$ cat config.mk
export PLATFORM = ihp-sg13g2
export DESIGN_NAME = m_seq_s2p
export DESIGN_NICKNAME = d
export VERILOG_FILES = /design/src/rtl/m_seq_s2p.sv
export SDC_FILE = /design/constraint.sdc
export NUM_CORES = 1
export LEC_CHECK = 0
export BUFFER_PORTS_ARGS = -buffer_cell sg13g2_buf_2
export CAP_MARGIN = 10
export CORE_MARGIN = 35
export CORE_UTILIZATION = 53
export CTS_BUF_LIST = sg13g2_buf_4 sg13g2_buf_8 sg13g2_buf_16
export CTS_CLUSTER_DIAMETER = 30
export DETAILED_ROUTE_END_ITERATION = 16
export PLACE_DENSITY = 0.84
export RECOVER_POWER = 100
export SYNTH_ARGS = -nofsm -noshare
export SYNTH_HDL_FRONTEND = slang
export SYNTH_SLANG_ARGS = --single-unit
$ cat constraint.sdc
create_clock -name clk -period 1.4 [get_ports clk]
set_input_delay 0.21 -clock clk [delete_from_list [all_inputs] [get_ports clk]]
set_output_delay 0.21 -clock clk [all_outputs]
set_load 0.01 [all_outputs]
$ cat src/rtl/m_seq_s2p.sv
// PRBS7 test-data source with a serial-to-parallel word builder for the QAM chain.
// One synchronized rising edge of gen_bit_req advances the LFSR and shifts its output bit in.
module m_seq_s2p #(
    parameter logic [6:0] SEED = 7'h7F
) (
    input  logic        clk,
    input  logic        rst_n,
    input  logic        gen_bit_req,
    input  logic [3:0]  parellel_width_cfg,
    output logic        m_seq_out,
    output logic        complete,
    output logic [15:0] parellel_output
);

    logic        s1, s2, d;
    logic        step;
    logic [6:0]  lfsr;
    logic [15:0] shift;
    logic [4:0]  count;
    logic [4:0]  width;
    logic [15:0] shift_nx;
    logic [4:0]  w_act;
    logic [4:0]  count_inc;
    logic        done;

    function automatic logic [15:0] width_mask(input logic [4:0] w);
        logic [16:0] m;
        m = (17'd1 << w) - 17'd1;
        return m[15:0];
    endfunction

    assign step      = s2 & ~d;
    assign m_seq_out = lfsr[6];

    // Width is sampled only at the first bit of a word so mid-word cfg changes are deferred.
    always_comb begin
        shift_nx  = {shift[14:0], lfsr[6]};
        w_act     = (count == 5'd0) ? ({1'b0, parellel_width_cfg} + 5'd1) : width;
        count_inc = count + 5'd1;
        done      = (count_inc == w_act);
    end

    always_ff @(posedge clk or negedge rst_n) begin
        if (!rst_n) begin
            s1              <= 1'b0;
            s2              <= 1'b0;
            d               <= 1'b0;
            lfsr            <= SEED;
            shift           <= 16'd0;
            count           <= 5'd0;
            width           <= 5'd0;
            parellel_output <= 16'd0;
            complete        <= 1'b0;
        end else begin
            s1       <= gen_bit_req;
            s2       <= s1;
            d        <= s2;
            complete <= 1'b0;
            if (step) begin
                lfsr  <= {lfsr[5:0], lfsr[6] ^ lfsr[5]};
                width <= w_act;
                if (done) begin
                    parellel_output <= shift_nx & width_mask(w_act);
                    complete        <= 1'b1;
                    count           <= 5'd0;
                    shift           <= 16'd0;
                end else begin
                    count <= count_inc;
                    shift <= shift_nx;
                end
            end
        end
    end

endmodule

==> flow_summary.ini, run 1 <==
[run_status]
status = complete, but fails checks
violations = negative setup slack

[route]
dr_wl_metal4_um = 167
drt-metal2-wl_um = 4490
drt_iter0_markers = 123
ant_nets = 0
drc = 0
drt-pass1-iter-count = 4
route.detailed.wl_per_inst_um = 23.1
metal3_length_um = 3380
wl_um = 8030
vias = 2021
routed_via_density = 5.82

[synth]
avgSynthCellArea_um2 = 18.3
ys_warn_count = 1
ys_seq_elements = 52
synth.cell_area_mm2 = 0.00469
synthDistinctLibCells = 28
synth_seq_area_share = 0.543
yosysTopAreaCell = dfrbpq_1
synthCells = 256
synth_nets = 263
synth.top_cells.by_area = dfrbpq_1 (54%), mux2_1 (13%), nand2_1 (7.1%), o21ai_1 (6.2%), a21oi_1 (2.3%)
ys.flop_type = dfrbpq_1
synth_top_area_frac = 0.543

[floorplanning]
die-area_mm2 = 0.0269
rows = 24
start_util = 0.552
chipHeight_um = 164
design.core.area_mm2 = 0.00849
taps = 0
die-width_um = 164
num_io_pins = 25

[placed_design]
place.gp.congestion = 0.483
hpwl_um = 6230
io_buffer_count = 24
pre_cts_slack_ps = -74.9

[clock_network]
cts_sinks = 52
cts-buffers-inserted = 9
clock_latency_ps = 240
htreeDepth = 3
cts_tree = built
clk_pin_slew_ps = 50
cts_buffer_depth = 2
cts_root_buf = buf_4

[timing]
fin_ws_ps = -42.7
setup_viol = 21
clock.fmax_mhz = 693
tightest_slew_ps = 207
relSlewSlack = 0.917
hold-worst-slack_ps = 54.5
finalHoldViolCount = 0
grt_setup_unrepaired = true
min_period_over_period = 1.03
timing.final.crit_period_ps = 1440
drv_slew = 0
drv_fanout = 0
fin_skew_ps = 8.69

[min_path]
hp-start = gen_bit_req
hold_path_class = in -> reg

[global_route]
grt_max_degree = 9
grt-ovfl-total = 0
grt_pass1_vias = 2065
antenna_found_initial = 0
grt_usage = 0.0407
grt_first_pass_wirelength_um = 12300

[worst_setup_path]
r2r_end = parellel_output[2]$_DFFE_PN0P_
crit_path_start = count[4]$_DFFE_PN0P_
crit_arrival_ps = 1560
endpoint = parellel_output[2]$_DFFE_PN0P_
rrSetupSlack_ps = -40
endpoint_kind = flip-flop
worstRegToRegCells = 8
critPathMaxFanout = 5
crit_required_ps = 1520
r2r_start = count[4]$_DFFE_PN0P_
crit_type = reg -> reg
startpoint_type = flip-flop

[power]
internal-power_mw = 3.33
p_per_area_mw_per_mm2 = 799
p_clk_frac = 0.131
leakage_nw = 218
p_sw_mw = 1.04
p_comb_frac = 0.243
switching_share = 0.238
vdd_drop_max_uv = 8890
seqPwrFrac = 0.626

[finish]
final_common_cell = buf_1
antenna_cells = 0
nNetsFinal = 349
syn2layout_area_growth_pct = 16.4
drive_gt1_frac = 0.101
final_cell_mix = buf_1 (72), dfrbpq_1 (48), nand2_1 (46)

[run]
cap_violations = 0
## worst min-delay path by stage
stage / end / slack, ps / cells past startpoint
floorplan: s2$_DFF_PN0_ / 180 / 0
global placement: s2$_DFF_PN0_ / 180 / 0
finish: s1$_DFF_PN0_ / 50 / 1
detailed placement: s2$_DFF_PN0_ / 190 / 0
global route: s1$_DFF_PN0_ / 20 / 1
CTS: s1$_DFF_PN0_ / 50 / 1
## metrics by stage
step | power [mW] | util | instances | instance area [um2] | setup TNS [ps]
CTS | 4.34 | 0.637 | 343 | 5410 | -8.20
global route | 4.58 | 0.643 | 347 | 5460 | -3070
floorplan | 3.38 | - | 256 | 4700 | -1130
global placement | 3.72 | 0.613 | 324 | 5210 | -1020
detailed placement | 3.77 | 0.613 | 324 | 5210 | -1880
finish | 4.37 | 0.643 | 347 | 5460 | -362
## flip-flops by register name (all words and copies together) (netlist names)
signal           count
complete             1
count                5
d                    1
lfsr                 7
parellel_output     16
s1                   1
s2                   1
shift               15
width                5
## per-layer routing
layer   GRT usage  part of all wire  vias to the layer above
Metal3     0.0620              0.42                       35
Metal2      0.106              0.56                      909
Metal4          0             0.021                        0
Metal1          -                 -                     1077
Metal5          0                 0                        -
## power by group through the flow
stage	Clock (mW)	Combinational (mW)	Sequential [mW]
after floorplan	0	0.649	2.73
after detailed placement	0	1.00	2.76
after global placement	0	0.972	2.75
after global routing	0.639	1.17	2.77
final	0.573	1.06	2.73
after CTS	0.584	1.02	2.74
## synth_stat cells (2+ instances only)
master	n
a21oi_1	12
and2_1	3
and3_1	3
buf_1	6
buf_2	2
buf_4	3
buf_8	2
dfrbpq_1	52
inv_1	15
mux2_1	33
nand2_1	46
nand2b_1	8
nand3_1	4
nor2_1	7
nor2b_1	5
nor3_1	2
nor4_1	2
o21ai_1	32
xnor2_1	4
xor2_1	7
## kinds of logic (layout without fill, tap and decap cells)
| kind of cell | after synthesis | count (layout) | share of synthesized area |
|---|---|---|---|
| buffers and inverters | 28 | 119 | 0.0499 |
| AND/OR/NAND/NOR | 87 | 87 | 0.157 |
| multiplexers | 33 | 33 | 0.128 |
| XOR/XNOR | 11 | 11 | 0.0340 |
| AO/OA/AOI/OAI | 45 | 45 | 0.0878 |
| flip-flops | 52 | 52 | 0.543 |
## area by class of cell
class	count	area, um2
clock buffers	9	131
flip-flops and latches	52	2550
fillers	433	3030
repair buffers	88	726
clock inverters	7	38.1
multi-input cells	176	1930
inverters	15	81.6
## worst max-delay path, stage by stage, from the launching register on
cell,delay (ps)
dfrbpq_2,200
nor3_2,110
nand2_2,130
mux2_1,170
xor2_1,140
nor4_2,180
buf_2,130
buf_2,110
mux2_1,160
## what timing repair did
action	4_1_cts	5_1_grt
setup endpoints to repair	21	36
hold buffers	0	0
setup buffers	3	4
gates resized for setup	2	8
pin swaps	2	11
No activity file was read; power rests on OpenSTA's default activity.
==> run 2, diff against run 1 <==
--- a/config.mk
+++ b/config.mk
@@ -5,15 +5,17 @@
 export SDC_FILE = /design/constraint.sdc
 export NUM_CORES = 1
 export LEC_CHECK = 0
+export ABC_CLOCK_PERIOD_IN_PS = 1580
 export BUFFER_PORTS_ARGS = -buffer_cell sg13g2_buf_2
 export CAP_MARGIN = 10
 export CORE_MARGIN = 35
-export CORE_UTILIZATION = 53
+export CORE_UTILIZATION = 58
 export CTS_BUF_LIST = sg13g2_buf_4 sg13g2_buf_8 sg13g2_buf_16
 export CTS_CLUSTER_DIAMETER = 30
 export DETAILED_ROUTE_END_ITERATION = 16
-export PLACE_DENSITY = 0.84
+export PLACE_DENSITY = 0.87
 export RECOVER_POWER = 100
+export REMOVE_ABC_BUFFERS = 1
 export SYNTH_ARGS = -nofsm -noshare
 export SYNTH_HDL_FRONTEND = slang
 export SYNTH_SLANG_ARGS = --single-unit
==> constraint.sdc (replaced) <==
create_clock -name clk -period 1.58 [get_ports clk]
set_input_delay 0.237 -clock clk [delete_from_list [all_inputs] [get_ports clk]]
set_output_delay 0.237 -clock clk [all_outputs]
set_load 0.01 [all_outputs]
==> flow_summary.ini, run 2 (synthesis gave the netlist of run 1 again) <==
[run_status]
status = completed

[power]
p_sw_mw = 0.890
vdd_drop_max_uv = 5390
leakage_nw = 186
p_comb_frac = 0.225
internal-power_mw = 2.86
p_per_area_mw_per_mm2 = 712
p_clk_frac = 0.131
switching_share = 0.237
p_total_mw = 3.75
seqPwrFrac = 0.644

[min_path]
hold_path_class = in -> reg
holdPathStages = 1
hold_path_end = s1$_DFF_PN0_
hp-start = gen_bit_req

[route]
dr_wl_metal4_um = 331
drt-metal2-wl_um = 4140
drc = 0
route.detailed.wl_per_inst_um = 24.4
ant_nets = 0
vias = 2000
drt_iter0_markers = 127
metal3_length_um = 3520
routed_via_density = 6.10
wl_um = 7990
drt-pass1-iter-count = 4

[worst_setup_path]
endpoint_kind = flip-flop
crit_arrival_ps = 1650
path_cells = nor3_2, buf_1, o21ai_1, o21ai_1, nand3_1, nor4_2, buf_8, buf_8, mux2_1
rrSetupSlack_ps = 50
startpoint_type = flip-flop
crit_type = reg -> reg
worstRegToRegCells = 9
r2r_end = parellel_output[3]$_DFFE_PN0P_
crit_buf_inv = 3
crit_required_ps = 1700
cp_top_family = simple AND/OR/NAND/NOR gates
slowest_delay_ps = 210
critPathMaxFanout = 8
crit_cells = 9
r2r_start = count[3]$_DFFE_PN0P_
slowest_stage = dfrbpq_1

[timing]
drv_fanout = 0
finalHoldViolCount = 0
fin_skew_ps = 8.56
timing.final.crit_period_ps = 1530
min_period_over_period = 0.971
setup_viol = 0
tightest_slew_ps = 226
fin_ws_ps = 45.5
clock.fmax_mhz = 652
relSlewSlack = 0.910
drv_slew = 0

[clock_network]
cts_tree = built
cts-buffers-inserted = 9
clk_pin_slew_ps = 50
cts_sinks = 52
cts_root_buf = buf_4
clock_latency_ps = 240
cts_hold_buf = 0
cts_buffer_depth = 2
htreeDepth = 3

[floorplanning]
die-area_mm2 = 0.0256
taps = 0
rows = 23
num_io_pins = 25
design.core.area_mm2 = 0.00780
chipHeight_um = 160
die-width_um = 160
start_util = 0.601

[global_route]
grt_max_degree = 9
grt_usage = 0.0433
antenna_found_initial = 0
grt-ovfl-total = 0
grt_pass1_vias = 2083
grt_first_pass_wirelength_um = 12700

[finish]
antenna_cells = 0
top_regs = parellel_output (16), shift (15), lfsr (7)
drive_gt1_frac = 0.0732
top_register = parellel_output
syn2layout_area_growth_pct = 12.5
largest_register_ff_count = 16
final_cell_mix = buf_1 (62), dfrbpq_1 (52), nand2_1 (46)
nNetsFinal = 333
fillCellCount = 376
final_common_cell = buf_1

[placed_design]
pre_cts_slack_ps = -70.3
io_buffer_count = 24
hpwl_um = 6500
place.gp.congestion = 0.492

[run]
cap_violations = 0
run 2: changes by cell type in the layout (fill, tap and decap cells not counted), sizes merged:
cell  change
buf      -16
inv       -3
run 2: worst register-to-register path, stage by stage (launching register included):
cell	delay (ps)
dfrbpq_1	210
nor3_2	130
buf_1	110
o21ai_1	80
o21ai_1	140
nand3_1	160
nor4_2	210
buf_8	140
buf_8	90
mux2_1	150
run 2: power groups by stage:
stage | clock network, mW | logic (mW) | registers [mW]
after floorplan | 0 | 0.526 | 2.42
after global placement | 0 | 0.813 | 2.44
after detailed placement | 0 | 0.847 | 2.45
after CTS | 0.506 | 0.858 | 2.42
after global routing | 0.552 | 0.934 | 2.45
final | 0.491 | 0.845 | 2.42
run 2: layout make-up:
class	count	area [um2]	area share
Sequential cell	52	2550	0.483
Multi-Input combinational cell	176	1920	0.364
Timing Repair Buffer	72	575	0.109
Clock buffer	9	131	0.0248
Inverter	15	81.6	0.0155
Clock inverter	4	21.8	0.00413
run 2: worst max path at each step:
| stage | from | end | slack (ps) |
|---|---|---|---|
| final | count[3]$_DFFE_PN0P_ | parellel_output[3]$_DFFE_PN0P_ | 50 |
| after global routing | count[2]$_DFFE_PN0P_ | parellel_output[6]$_DFFE_PN0P_ | -20 |
| after CTS | count[2]$_DFFE_PN0P_ | parellel_output[3]$_DFFE_PN0P_ | 10 |
| after detailed placement | parellel_width_cfg[2] | parellel_output[3]$_DFFE_PN0P_ | -70 |
| after global placement | parellel_width_cfg[2] | parellel_output[3]$_DFFE_PN0P_ | 30 |
| after floorplan | s2$_DFF_PN0_ | parellel_output[0]$_DFFE_PN0P_ | -1040 |
run 2: stage by stage:
stage	hold WS, ps	TNS (ps)	area, um2	instances	util
floorplan	184	-21360	4540	243	-
global placement	186	0	5110	313	0.655
detailed placement	187	-459	5110	313	0.655
CTS	78.7	0	5280	326	0.676
global route	63.9	-112	5280	328	0.676
finish	89.1	0	5280	328	0.676
run 2: repair_timing:
action                     CTS  global route
pin swaps                    0             2
setup buffers                0             2
resized for setup            1             3
setup endpoints to repair    8            20
run 2: per-layer routing:
metal / GRT usage / share of wire
Metal5: 0 / 0
Metal4: 0.00103 / 0.041
Metal3: 0.0691 / 0.44
Metal2: 0.107 / 0.52
==> run 3, diff against run 2 <==
==> constraint.sdc (replaced) <==
create_clock -name clk -period 1.58 [get_ports clk]
set_input_delay 0 -clock clk [delete_from_list [all_inputs] [get_ports clk]]
set_output_delay 0 -clock clk [all_outputs]
set_load 0.01 [all_outputs]
==> flow_summary.ini, run 3 (synthesis gave the netlist of run 1 again) <==
[run_status]
status = completed

[power]
vdd_drop_max_uv = 6310
p_per_area_mw_per_mm2 = 708
leakage_nw = 190

[clock_network]
cts_root_buf = buf_4
cts_sinks = 52
cts_tree = built
clock_latency_ps = 230
htreeDepth = 3
cts_buffer_depth = 2
cts-buffers-inserted = 9
clk_pin_slew_ps = 50

[route]
route.detailed.wl_per_inst_um = 25.4
metal3_length_um = 3500
routed_via_density = 6.05
drt_iter0_markers = 114
drt-metal2-wl_um = 4280
vias = 1949
ant_nets = 0
drt-pass1-iter-count = 5
wl_um = 8160
drc = 0
dr_wl_metal4_um = 382

[timing]
setup_viol = 0
finalSetupTns_ps = 0
drv_slew = 0
finalHoldViolCount = 0
min_period_over_period = 0.946
relSlewSlack = 0.906
timing.final.crit_period_ps = 1500
drv_fanout = 0
fin_skew_ps = 4.65
clock.fmax_mhz = 669
tightest_slew_ps = 237

[finish]
final_cell_mix = buf_1 (54), dfrbpq_1 (51), nand2_1 (46)
top_regs = parellel_output (16), shift (15), lfsr (7)
largest_register_ff_count = 16
drive_gt1_frac = 0.0776
top_register = parellel_output
antenna_cells = 0
nNetsFinal = 327
syn2layout_area_growth_pct = 12.0
final_common_cell = buf_1
fin_util = 0.673
final_cells = 322
post-route-cell-area_mm2 = 0.00525

[worst_setup_path]
startpoint_type = flip-flop
critPathMaxFanout = 6
path_cells = nor3_2, nand2_2, mux2_1, xor2_1, nor4_2, buf_4, buf_2, mux2_1
r2r_start = count[2]$_DFFE_PN0P_
crit_path_start = count[2]$_DFFE_PN0P_
slowest_delay_ps = 210
crit_arrival_ps = 1610
crit_required_ps = 1690
cp_common_cell = mux2_1
slowest_stage = dfrbpq_2
crit_type = reg -> reg
endpoint_kind = flip-flop

[placed_design]
dpl_cell_area_mm2 = 0.00503
hpwl_um = 6460
placedCellCount = 302
io_buffer_count = 24
place.gp.congestion = 0.500

[floorplanning]
start_util = 0.601
design.core.area_mm2 = 0.00780
rows = 23
taps = 0
num_io_pins = 25
chipHeight_um = 160
die-area_mm2 = 0.0256
die-width_um = 160

[global_route]
grt_usage = 0.0435
grt_pass1_vias = 1999
grt_max_degree = 9
grt-ovfl-total = 0
antenna_found_initial = 0
grt_first_pass_wirelength_um = 13000

[min_path]
hold_path_class = in -> reg
hp-start = parellel_width_cfg[0]

[run]
cap_violations = 0
-- run 3: stage by stage --
step	hold WS (ps)	power [mW]	setup WS, ps
2_1_floorplan	32.2	2.95	-1040
3_3_place_gp	92.8	3.21	68.9
3_5_place_dp	92.2	3.26	-18.3
4_1_cts	56.0	3.75	25.1
5_1_grt	66.8	3.89	-5.39
6_report	73.6	3.72	84.7
-- run 3: worst max-delay path, delay by kind of cell, from the launching register on --
| kind | cells | cell delay (ps) |
|---|---|---|
| xor+xnor | 1 | 140 |
| flops | 1 | 210 |
| simple gates | 3 | 420 |
| buf+inv | 2 | 250 |
| mux | 2 | 350 |
-- run 3: area by class of cell --
type	instances	area [um2]
Fill cell	370	2550
Clock inverter	4	21.8
Multi-Input combinational cell	176	1920
Clock buffer	9	131
Sequential cell	52	2550
Timing Repair Buffer	66	550
Inverter	15	81.6
-- run 3: worst paths after layout --
path                       slack, ps                              end  depth (start not counted)
max                               80  parellel_output[12]$_DFFE_PN0P_                          8
min                               70             width[0]$_DFFE_PN0P_                          3
max reg2reg                       80  parellel_output[12]$_DFFE_PN0P_                          8
min reg2reg                      200                     s2$_DFF_PN0_                          0
max in group asynchronous        630            shift[12]$_DFFE_PN0P_                          4
min in group asynchronous        420             shift[1]$_DFFE_PN0P_                          2
-- run 3: repair_timing --
item                                   in CTS  in global routing
gates resized for setup                     1                  6
setup endpoints to repair                   7                 16
pin swaps                                   0                  3
hold buffers                                2                  0
setup buffers                               2                  3
endpoints found under the hold margin       4                  0
-- run 3: layer usage --
| metal | share of wire | vias to the layer above | global-route usage |
|---|---|---|---|
| Metal5 | 0 | - | 0 |
| Metal4 | 0.047 | 0 | 0 |
| Metal3 | 0.43 | 53 | 0.0668 |
| Metal2 | 0.52 | 865 | 0.112 |
| Metal1 | - | 1031 | - |
-- run 3: report_power, final --
part | internal, mW | switching, mW
Sequential | 2.26 | 0.179
Combinational | 0.371 | 0.425
Clock | 0.217 | 0.269
Total | 2.85 | 0.872
